**config.mk**
```make
export PLATFORM = ihp-sg13g2
export DESIGN_NAME = sram_byte_ctrl
export DESIGN_NICKNAME = d
export VERILOG_FILES = /design/src/rtl/sram_byte_ctrl.sv
export SDC_FILE = /design/constraint.sdc
export NUM_CORES = 1
export LEC_CHECK = 0
export BUFFER_PORTS_ARGS = -buffer_cell sg13g2_buf_2
export CAP_MARGIN = 20
export CORE_UTILIZATION = 31
export DETAILED_ROUTE_END_ITERATION = 16
export GPL_ROUTABILITY_DRIVEN = 1
export PLACE_DENSITY = 0.55
export SLEW_MARGIN = 20
export SYNTH_ARGS = -nofsm -noshare
export SYNTH_HDL_FRONTEND = slang
export SYNTH_SLANG_ARGS = --single-unit
```
**constraint.sdc**
```tcl
create_clock -name clk -period 2.1 [get_ports clk]
set_clock_uncertainty 0.15 [all_clocks]
set_input_delay 0.63 -clock clk [delete_from_list [all_inputs] [get_ports clk]]
set_output_delay 0.63 -clock clk [all_outputs]
set_load 0.005 [all_outputs]
```
**src/rtl/sram_byte_ctrl.sv**
```systemverilog
// Single-byte request sequencer for the SRAM byte array: decodes word lines, times the
// read/write pulses and returns captured read data on a one-cycle response strobe.
module sram_byte_ctrl #(
    parameter int unsigned ADDR_W    = 4,
    parameter int unsigned NUM_BYTES = 16,
    parameter int unsigned PULSE_CYC = 2
) (
    input  logic                   clk,
    input  logic                   rst_n,
    input  logic                   req_valid,
    output logic                   req_ready,
    input  logic                   req_we,
    input  logic [ADDR_W-1:0]      req_addr,
    input  logic [7:0]             req_wdata,
    output logic                   resp_valid,
    output logic [7:0]             resp_rdata,
    output logic                   resp_err,
    output logic [NUM_BYTES-1:0]   WL,
    output logic [7:0]             sram_din,
    output logic                   write_pulse,
    output logic                   read_pulse,
    input  logic [NUM_BYTES*8-1:0] rd_bus
);

    localparam int unsigned CNT_W = (PULSE_CYC > 1) ? $clog2(PULSE_CYC) : 1;

    typedef enum logic [2:0] {
        StIdle,
        StSetup,
        StPulse,
        StHold,
        StDone
    } state_e;

    state_e             r_state;
    state_e             w_state_nxt;
    logic [CNT_W-1:0]   r_cnt;
    logic [CNT_W-1:0]   w_cnt_nxt;
    logic               r_we;
    logic [ADDR_W-1:0]  r_addr;
    logic [7:0]         r_wdata;
    logic [7:0]         r_rdata;
    logic               r_err;

    logic                 w_accept;
    logic                 w_in_range;
    logic                 w_wl_active;
    logic [NUM_BYTES-1:0] w_wl_dec;
    logic [7:0]           w_rd_byte;

    assign w_accept   = req_valid && req_ready;
    assign w_in_range = (32'(r_addr) < NUM_BYTES);

    // Out-of-range addresses match no decoder row, so WL and the read mux stay zero.
    always_comb begin
        w_wl_dec  = '0;
        w_rd_byte = 8'h00;
        for (int unsigned i = 0; i < NUM_BYTES; i++) begin
            if (32'(r_addr) == i) begin
                w_wl_dec[i] = 1'b1;
                w_rd_byte   = rd_bus[8*i +: 8];
            end
        end
    end

    always_comb begin
        w_state_nxt = r_state;
        w_cnt_nxt   = r_cnt;
        unique case (r_state)
            StIdle: begin
                if (w_accept) begin
                    w_state_nxt = StSetup;
                end
            end
            StSetup: begin
                w_state_nxt = StPulse;
                w_cnt_nxt   = CNT_W'(PULSE_CYC - 1);
            end
            StPulse: begin
                if (r_cnt == '0) begin
                    w_state_nxt = StHold;
                end else begin
                    w_cnt_nxt = r_cnt - 1'b1;
                end
            end
            StHold:  w_state_nxt = StDone;
            StDone:  w_state_nxt = StIdle;
            default: w_state_nxt = StIdle;
        endcase
    end

    always_ff @(posedge clk or negedge rst_n) begin
        if (!rst_n) begin
            r_state <= StIdle;
            r_cnt   <= '0;
        end else begin
            r_state <= w_state_nxt;
            r_cnt   <= w_cnt_nxt;
        end
    end

    always_ff @(posedge clk or negedge rst_n) begin
        if (!rst_n) begin
            r_we    <= 1'b0;
            r_addr  <= '0;
            r_wdata <= 8'h00;
        end else if (w_accept) begin
            r_we    <= req_we;
            r_addr  <= req_addr;
            r_wdata <= req_wdata;
        end
    end

    // Capture on the HOLD exit edge, after the byte has latched on read_pulse falling.
    always_ff @(posedge clk or negedge rst_n) begin
        if (!rst_n) begin
            r_rdata <= 8'h00;
            r_err   <= 1'b0;
        end else if (r_state == StHold) begin
            r_err <= !w_in_range;
            if (!r_we) begin
                r_rdata <= w_rd_byte;
            end
        end
    end

    always_comb begin
        w_wl_active = (r_state == StSetup) || (r_state == StPulse) || (r_state == StHold);
        req_ready   = (r_state == StIdle);
        resp_valid  = (r_state == StDone);
        resp_rdata  = r_rdata;
        resp_err    = r_err;
        WL          = w_wl_active ? w_wl_dec : '0;
        sram_din    = (w_wl_active && r_we) ? r_wdata : 8'h00;
        write_pulse = (r_state == StPulse) && r_we;
        read_pulse  = (r_state == StPulse) && !r_we;
    end

endmodule

```
==> impl_metrics.csv, run 1 <==
group,metric,value,unit
status,status,"complete, no violations",
yosys,yosysSeqAreaShare,0.274,
drt,drt-initial-drc-count,178,
worst_hold_path,hp-start,"resp_rdata[5]$_DFFE_PN0P_",
placed_design,port_buffers,179,
yosys,yosys.area.top_type,"dfrbpq_1",
critical_path,cp.arrival,1.16,ns
yosys,synthCells,324,
yosys,synthFlopType,"dfrbpq_1",
timing,slew_viol_final,0,
timing,fin_setup_tns,0,ns
finish,drive_above_1_share,0.372,
timing,setup_violations,0,
drt,antenna_left,0,
drt,wl_per_cell,32.4,µm
clock_network,cts-hold-fix-buffers,0,
critical_path,crit_path_cell_trace,"buf_1 -> and2_1 -> nand2_1 -> nor2b_1 -> buf_2",
clock_network,clock_path_buffers,2,
clock_network,path_clk_slew,0.05,ns
grt,grt_pass1_wl,24300,µm
timing,drv_fanout,0,
grt,grt_max_degree,9,
critical_path,reg2reg_slack,0.41,ns
grt,first_global_vias,3324,
job,drv_cap,0,
yosys,syn_area_per_cell,13.8,µm²
critical_path,r2r_start,"r_addr[1]$_DFFE_PN0P_",
floorplan,core-area,14000,µm²
timing,period_minus_slack,1.94,ns
pwr,ir_worst_vdd,0.00646,V
clock_network,cts_resized,0,
yosys,ys_ff_latch,25,
timing,worst_slack,0.165,ns
critical_path,rr_worst_depth,7,
yosys,syn_nets,468,
clock_network,clock_latency,0.19,ns
clock_network,root_buffer,"buf_4",
timing,max_slew_margin,0.861,
floorplan,dieHeight,155,µm
drt,vias_per_cell,6.00,
grt,grt.total_usage,0.0915,
floorplan,boundaryPins,181,
clock_network,cts_setup_buffers,0,
placed_design,place_ws,0.369,ns
finish,antenna_cells,0,
yosys,yosys-top-cells-count,"nand3_1 (41), mux2_1 (37), nor2_1 (32)",
drt,drcViolationCount,0,
timing,fmax,517,MHz
floorplan,well_tap_count,0,
yosys,synth-warning-count,1,
worst_hold_path,hold-path-endpoint,"resp_rdata[5]$_DFFE_PN0P_",
timing,fin_crit_sh,0.922,
worst_hold_path,min_path_type,"flop to flop",
timing,holdWs,0.156,ns
critical_path,worstSetupPathType,"flop to output port",
timing,worst_pin_slew,0.349,ns
timing,hold_violations,0,
floorplan,die-width,155,µm
critical_path,required,1.32,ns
critical_path,crit_path_end_kind,"output port",
yosys,synthDistinctLibCells,31,
floorplan,die-area,24000,µm²
critical_path,cp_max_fo,7,
drt,routed_wl,16900,µm
placed_design,dp_hpwl,14600,µm
critical_path,r2r_end,"resp_rdata[2]$_DFFE_PN0P_",
clock_network,cts_tree,"built",
critical_path,critPathSlowestCell,"dfrbpq_1",
drt,dr.pass1.iters,4,
timing,rsz0062_at_grt,"no",
grt,grt_remaining_overflow,0,
yosys,synth_most_common_cell,"nand3_1",
floorplan,num_rows,31,
placed_design,gp_congestion,0.607,
yosys,netlist_area,4470,µm²
grt,antenna_found_initial,0,
worst_hold_path,hold_depth,2,
finish,fin_nets,665,
clock_network,numCtsBuffers,5,
pwr,power_leakage,522,nW
finish,final_util,0.432,
finish,nFillCells,935,
critical_path,cp-start-kind,"flop",
yosys,yosys-top-cells-area,"dfrbpq_1 (27%), mux2_1 (15%), nand3_1 (8.3%)",
clock_network,clock-sinks,25,
clock_network,h-tree-depth,2,
pwr,powerDensity,528,nW/µm²
drt,vias,3134,
finish,synthToLayoutAreaGrowth,35.4,%
critical_path,worst_path_largest_cell_delay,0.24,ns
floorplan,start_util,0.319,
yosys,netlist.area_leader.share,0.274,
metal layers:
layer | vias up | track usage | wire length, µm
Metal5 | - | 0 | 0
Metal4 | 0 | 0 | 323
Metal3 | 71 | 0.144 | 7500
Metal2 | 1479 | 0.232 | 9070
Metal1 | 1584 | - | -
cell usage in the layout (no fill, tap or decap), types with 2 or more instances in the layout:
master,instances
nor4_1,4
nand4_1,7
buf_4,5
o21ai_1,10
nand2_1,22
a21oi_1,18
nor2_2,2
and2_1,14
buf_1,36
nor2_1,32
inv_1,10
nor2b_1,18
nand3_1,41
mux2_1,37
a21o_1,3
nor3_1,17
nand2_2,2
buf_2,181
a22oi_1,20
dfrbpq_1,25
nand3b_1,2
a221oi_1,8
logic make-up after synthesis:
family                 synth area share
AND/OR/NAND/NOR                   0.328
other                           0.00163
multiplexers                      0.150
XOR/XNOR                        0.00325
AO/OA/AOI/OAI                     0.140
buffers and inverters             0.103
flip-flops                        0.274
cell type report:
| cell class | instances | area (µm²) | share of cell area |
|---|---|---|---|
| Inverter | 8 | 45.4 | 0.00751 |
| Sequential cell | 25 | 1220 | 0.203 |
| Timing Repair Buffer | 217 | 1900 | 0.315 |
| Multi-Input combinational cell | 263 | 2770 | 0.459 |
| Clock buffer | 5 | 72.6 | 0.0120 |
| Clock inverter | 3 | 16.3 | 0.00270 |
| Tie cell | 1 | 7.26 | 0.00120 |
worst max-delay path: cells and delay by family (launching register included):
kind | cells | cell delay (ns)
AND/OR/NAND/NOR | 3 | 0.44
buffers and inverters | 2 | 0.30
flip-flops | 1 | 0.24
stage by stage:
step,instances,total power [mW],instance area [µm²]
after floorplan,324,2.48,4470
after global placement,514,2.97,5950
after detailed placement,514,2.97,5950
after CTS,522,3.18,6040
after global routing,522,3.42,6040
final,522,3.19,6040
sequential cells by signal, summed over array words and instances (netlist names):
name and cells:
r_cnt 1, r_wdata 8, r_we 1, r_state 3, resp_rdata 8, r_addr 4
how the worst max path moves through the flow:
stage | from | end | slack (ns) | depth (start not counted)
3_5_place_dp | r_state[1]$_DFFE_PN0P_ | WL[8] | 0.37 | 5
2_1_floorplan | r_addr[3]$_DFFE_PN0P_ | WL[8] | 0.62 | 5
4_1_cts | r_state[1]$_DFFE_PN0P_ | WL[8] | 0.14 | 5
3_3_place_gp | r_state[1]$_DFFE_PN0P_ | WL[4] | 0.41 | 5
6_report | r_addr[3]$_DFFE_PN0P_ | WL[12] | 0.16 | 5
5_1_grt | r_state[1]$_DFFE_PN0P_ | WL[13] | 0.02 | 5
where the power goes:
part	internal, mW	switching (mW)	total [mW]
sequential	0.952	0.106	1.06
combinational	0.846	1.09	1.93
clock	0.0925	0.109	0.202
total	1.89	1.30	3.19
(Power assumes the default switching activity.)
==> run 2, diff against run 1 <==
Clock period 2.1 ns to 2.2 ns, I/O delays scaled along.
==> run 2 against run 1 <==
- via count down 2.2%
- hold slack better by 0.0052 ns
- combinational power down 6%
- global-route usage down 0.20 points
- cell area down 0.36%
- register-to-register slack better by 0.06 ns
- power down 5.5%
- sequential power down 4%
- largest power group unchanged
==> impl_metrics.csv, run 2 (synthesis results as in run 1) <==
group,metric,value,unit
clock_network,numCtsBuffers,5,
critical_path,cp.arrival,1.15,ns
critical_path,crit_path_end_kind,"output port",
timing,rsz0062_at_grt,"no",
clock_network,h-tree-depth,2,
finish,seq_area,1220,µm²
drt,drcViolationCount,0,
clock_network,cts-hold-fix-buffers,0,
finish,final_cell_mix,"buf_2 (181), nand3_1 (41), mux2_1 (37), buf_1 (33), nor2_1 (32)",
timing,worst_pin_slew,0.403,ns
drt,wl_per_cell,31.9,µm
drt,vias,3064,
critical_path,worstSetupPathType,"flop to output port",
floorplan,die-area,24000,µm²
drt,routed_wl,16600,µm
timing,period_minus_slack,1.96,ns
timing,setup_violations,0,
clock_network,clock-sinks,25,
pwr,p_comb_frac,0.600,
finish,final_cells,519,
grt,grt_max_degree,9,
timing,fin_setup_tns,0,ns
grt,antenna_found_initial,0,
grt,first_global_vias,3243,
floorplan,num_rows,31,
critical_path,required,1.39,ns
clock_network,clock_path_buffers,2,
finish,final_util,0.430,
finish,drive_above_1_share,0.374,
floorplan,core-area,14000,µm²
finish,finish.instance_area,6020,µm²
critical_path,worst_path_largest_cell_delay,0.27,ns
grt,grt_pass1_wl,23900,µm
placed_design,dp.cells,511,
timing,fin_crit_sh,0.891,
floorplan,start_util,0.319,
clock_network,cts_setup_buffers,0,
grt,grt.total_usage,0.0895,
pwr,power.share.sequential,0.337,
status,status,"complete, no violations",
timing,holdWs,0.161,ns
pwr,p_int,1.80,mW
drt,dr.pass1.iters,4,
pwr,power_leakage,523,nW
floorplan,well_tap_count,0,
floorplan,boundaryPins,181,
timing,slew_viol_final,0,
finish,fin_nets,662,
critical_path,crit_path_cell_trace,"nor2_1 -> nor2_1 -> nand2_1 -> nor3_1 -> buf_2",
drt,drt-initial-drc-count,131,
timing,drv_fanout,0,
worst_hold_path,min_path_type,"flop to flop",
critical_path,cp_max_fo,8,
critical_path,critPathSlowestCell,"dfrbpq_1",
pwr,powerDensity,501,nW/µm²
drt,vias_per_cell,5.90,
floorplan,die-width,155,µm
placed_design,dp_hpwl,14300,µm
finish,antenna_cells,0,
job,drv_cap,0,
grt,grt_remaining_overflow,0,
finish,nFillCells,947,
placed_design,gp_congestion,0.598,
placed_design,placed_area,5930,µm²
pwr,total_switching_power,1.22,mW
timing,fmax,510,MHz
clock_network,cts_resized,0,
timing,max_slew_margin,0.839,
placed_design,port_buffers,179,
timing,hold_violations,0,
critical_path,cp_common_cell,"nor2_1",
clock_network,path_clk_slew,0.05,ns
drt,antenna_left,0,
floorplan,dieHeight,155,µm
clock_network,cts_tree,"built",
pwr,clkPwrFrac,0.063,
clock_network,root_buffer,"buf_4",
pwr,netSwitchingFraction,0.405,
finish,final_common_cell,"buf_2",
finish,synthToLayoutAreaGrowth,34.9,%
critical_path,cp-start-kind,"flop",
pwr,ir_worst_vdd,0.00481,V
clock_network,clock_latency,0.19,ns
finish,multi_input_area,2770,µm²
run 2: cell count changes in the layout (fill, tap and decap cells not counted):
cell / previous run / this run
buf_1: 36 / 33
run 2: stage by stage:
stage          setup WS (ns)  power (mW)
5_1_grt               0.0864        3.24
3_5_place_dp           0.440        2.82
4_1_cts                0.219        3.02
3_3_place_gp           0.496        2.82
2_1_floorplan          0.692        2.37
6_report               0.240        3.02
run 2: power by group through the flow:
stage | registers [mW] | logic [mW] | clock network [mW]
floorplan | 0.980 | 1.39 | 0
global placement | 1.02 | 1.80 | 0
detailed placement | 1.03 | 1.80 | 0
CTS | 1.02 | 1.81 | 0.197
global route | 1.04 | 1.99 | 0.216
finish | 1.02 | 1.81 | 0.190
run 2: final cells by class:
cell class              instances  area share
multi-input cells             263       0.461
repair buffers                214       0.312
flip-flops and latches         25       0.203
clock buffers                   5      0.0121
inverters                       8     0.00753
clock inverters                 3     0.00271
tie cells                       1     0.00121
run 2: path summary, 6_finish.rpt:
path	cells past startpoint	slack [ns]	to	startpoint
worst max-delay path	5	0.24	WL[0]	r_state[1]$_DFFE_PN0P_
worst min-delay path	2	0.16	resp_rdata[6]$_DFFE_PN0P_	resp_rdata[6]$_DFFE_PN0P_
worst max register to register	8	0.47	resp_rdata[5]$_DFFE_PN0P_	r_addr[3]$_DFFE_PN0P_
worst min register to register	2	0.16	resp_rdata[6]$_DFFE_PN0P_	resp_rdata[6]$_DFFE_PN0P_
max in group asynchronous	3	0.93	r_addr[1]$_DFFE_PN0P_	rst_n
min in group asynchronous	1	0.57	r_wdata[0]$_DFFE_PN0P_	rst_n
run 2: metal layers:
metal,GRT usage,share of wire,wire length [µm]
Metal3,0.144,0.45,7510
Metal5,0,0,0
Metal4,0,0.019,317
Metal2,0.222,0.53,8730
run 2: critical path: cells and delay by family (launching register included):
family / cells / cell delay, ns
buf+inv: 1 / 0.11
flops: 1 / 0.27
simple gates: 4 / 0.58
==> run 3, diff against run 2 <==
Settings changed: CORE_UTILIZATION 31 to 46, PLACE_DENSITY 0.55 to 0.79.
==> run 3 against run 2 <==
- fmax down 1.6%
- clock-buffer cell count is the same
- critical path depth did not move
- flip-flop and latch count unchanged
- die area down 26%
- non-clock buffer count rose by 1
- critical path type unchanged
- critical endpoint is now WL[4]
- largest power group unchanged
==> impl_metrics.csv, run 3 (synthesis results as in run 1) <==
group,metric,value,unit
job,drv_cap,0,
critical_path,reg2reg_slack,0.42,ns
drt,vias,3213,
critical_path,r2r_end,"resp_rdata[4]$_DFFE_PN0P_",
critical_path,critPathTopFamily,"simple AND/OR/NAND/NOR gates",
clock_network,cts_tree,"built",
timing,worst_slack,0.208,ns
timing,drv_fanout,0,
clock_network,cts-hold-fix-buffers,0,
placed_design,port_buffers,179,
grt,grt.total_usage,0.118,
clock_network,numCtsBuffers,5,
finish,antenna_cells,0,
critical_path,worstSetupPathType,"flop to output port",
critical_path,rr_worst_depth,9,
critical_path,required,1.39,ns
critical_path,critPathSlowestCell,"nor2b_2",
critical_path,cp-start-kind,"flop",
drt,routed_wl,15800,µm
timing,fmax,502,MHz
critical_path,worstSetupPathDepth,5,
drt,wl_per_cell,30.4,µm
drt,drt-initial-drc-count,254,
timing,fin_crit_sh,0.905,
critical_path,worst_path_largest_cell_delay,0.23,ns
finish,fin_nets,663,
timing,setup_violations,0,
floorplan,num_rows,25,
clock_network,h-tree-depth,2,
pwr,power_leakage,232,nW
floorplan,core-area,9250,µm²
timing,slew_viol_final,0,
pwr,powerDensity,502,nW/µm²
floorplan,boundaryPins,181,
floorplan,well_tap_count,0,
worst_hold_path,min_path_type,"flop to flop",
status,status,"complete, no violations",
placed_design,place_ws,0.464,ns
drt,antenna_left,0,
grt,grt_pass1_wl,23400,µm
floorplan,die-width,134,µm
critical_path,cp_max_fo,8,
critical_path,cp.arrival,1.18,ns
critical_path,r2r_start,"r_addr[3]$_DFFE_PN0P_",
critical_path,crit_path_cell_trace,"buf_1 -> nor2b_2 -> nand2_1 -> nor3_1 -> buf_2",
grt,grt_max_degree,9,
pwr,ir_worst_vdd,0.00857,V
drt,dr.pass1.iters,4,
timing,rsz0062_at_grt,"no",
clock_network,cts_resized,0,
floorplan,start_util,0.483,
pwr,power,3.02,mW
clock_network,path_clk_slew,0.05,ns
grt,antenna_found_initial,0,
timing,fin_setup_tns,0,ns
critical_path,crit_path_end_kind,"output port",
placed_design,gp_congestion,0.636,
critical_path,crit_buf_inv,2,
clock_network,cts_setup_buffers,0,
clock_network,root_buffer,"buf_4",
placed_design,dp_hpwl,13500,µm
timing,hold_violations,0,
grt,grt_remaining_overflow,0,
drt,drcViolationCount,0,
drt,vias_per_cell,6.18,
grt,first_global_vias,3276,
floorplan,die-area,17800,µm²
timing,max_slew_margin,0.813,
critical_path,critPathCapture,"WL[4]",
clock_network,clock_path_buffers,2,
clock_network,clock-sinks,25,
finish,synthToLayoutAreaGrowth,35.0,%
finish,final_cell_mix,"buf_2 (180), nand3_1 (41), mux2_1 (37), buf_1 (35), nor2_1 (32)",
finish,drive_above_1_share,0.371,
timing,worst_pin_slew,0.470,ns
clock_network,clock_latency,0.20,ns
floorplan,dieHeight,134,µm
timing,period_minus_slack,1.99,ns
critical_path,cp-startpoint,"r_addr[2]$_DFFE_PN0P_",
finish,final_common_cell,"buf_2",
[run 3: cell count changes in the layout (fill, tap and decap cells not counted)]
cell,previous run,this run
buf_2,181,180
buf_1,33,35
[run 3: layout make-up]
type | count | area (µm²)
clock buffer | 5 | 72.6
clock inverter | 3 | 16.3
fill | 531 | 3230
inverter | 8 | 45.4
multi-input combinational | 263 | 2770
sequential | 25 | 1220
tie | 1 | 7.26
timing repair buffer | 215 | 1890
[run 3: power by group]
part	internal [mW]	switching (mW)	total, mW
clock	0.0883	0.105	0.193
combinational	0.801	1.02	1.82
sequential	0.909	0.104	1.01
[run 3: metrics by stage]
step	hold WS, ns	instances	util	instance area [µm²]
final	0.161	520	0.651	6030
after global routing	0.186	520	0.651	6030
after CTS	0.161	520	0.651	6030
after detailed placement	0.145	512	0.642	5940
after global placement	0.142	512	0.642	5940
after floorplan	0.130	324	-	4470
[run 3: tightest hold or removal path, stage by stage, from the launching register on]
cell	delay [ns]
dfrbpq_1	0.19
nor2_1	0.06
a21oi_1	0.03
[run 3: worst min-delay path by stage]
stage / cells past startpoint / end / from / slack (ns)
after floorplan: 2 / r_cnt$_DFFE_PN0P_ / r_cnt$_DFFE_PN0P_ / 0.13
after global placement: 2 / r_cnt$_DFFE_PN0P_ / r_cnt$_DFFE_PN0P_ / 0.14
after detailed placement: 2 / resp_rdata[4]$_DFFE_PN0P_ / resp_rdata[4]$_DFFE_PN0P_ / 0.14
after CTS: 2 / resp_rdata[4]$_DFFE_PN0P_ / resp_rdata[4]$_DFFE_PN0P_ / 0.16
after global routing: 2 / r_cnt$_DFFE_PN0P_ / r_cnt$_DFFE_PN0P_ / 0.19
final: 2 / resp_rdata[4]$_DFFE_PN0P_ / resp_rdata[4]$_DFFE_PN0P_ / 0.16
[run 3: metal layers]
metal   part of all wire  wire length, µm  track usage  vias up
Metal3              0.42             6620        0.176      145
Metal5                 0                0            0        -
Metal2              0.53             8390        0.312     1494
Metal4             0.049              769      0.00212        0
Metal1                 -                -            -     1574
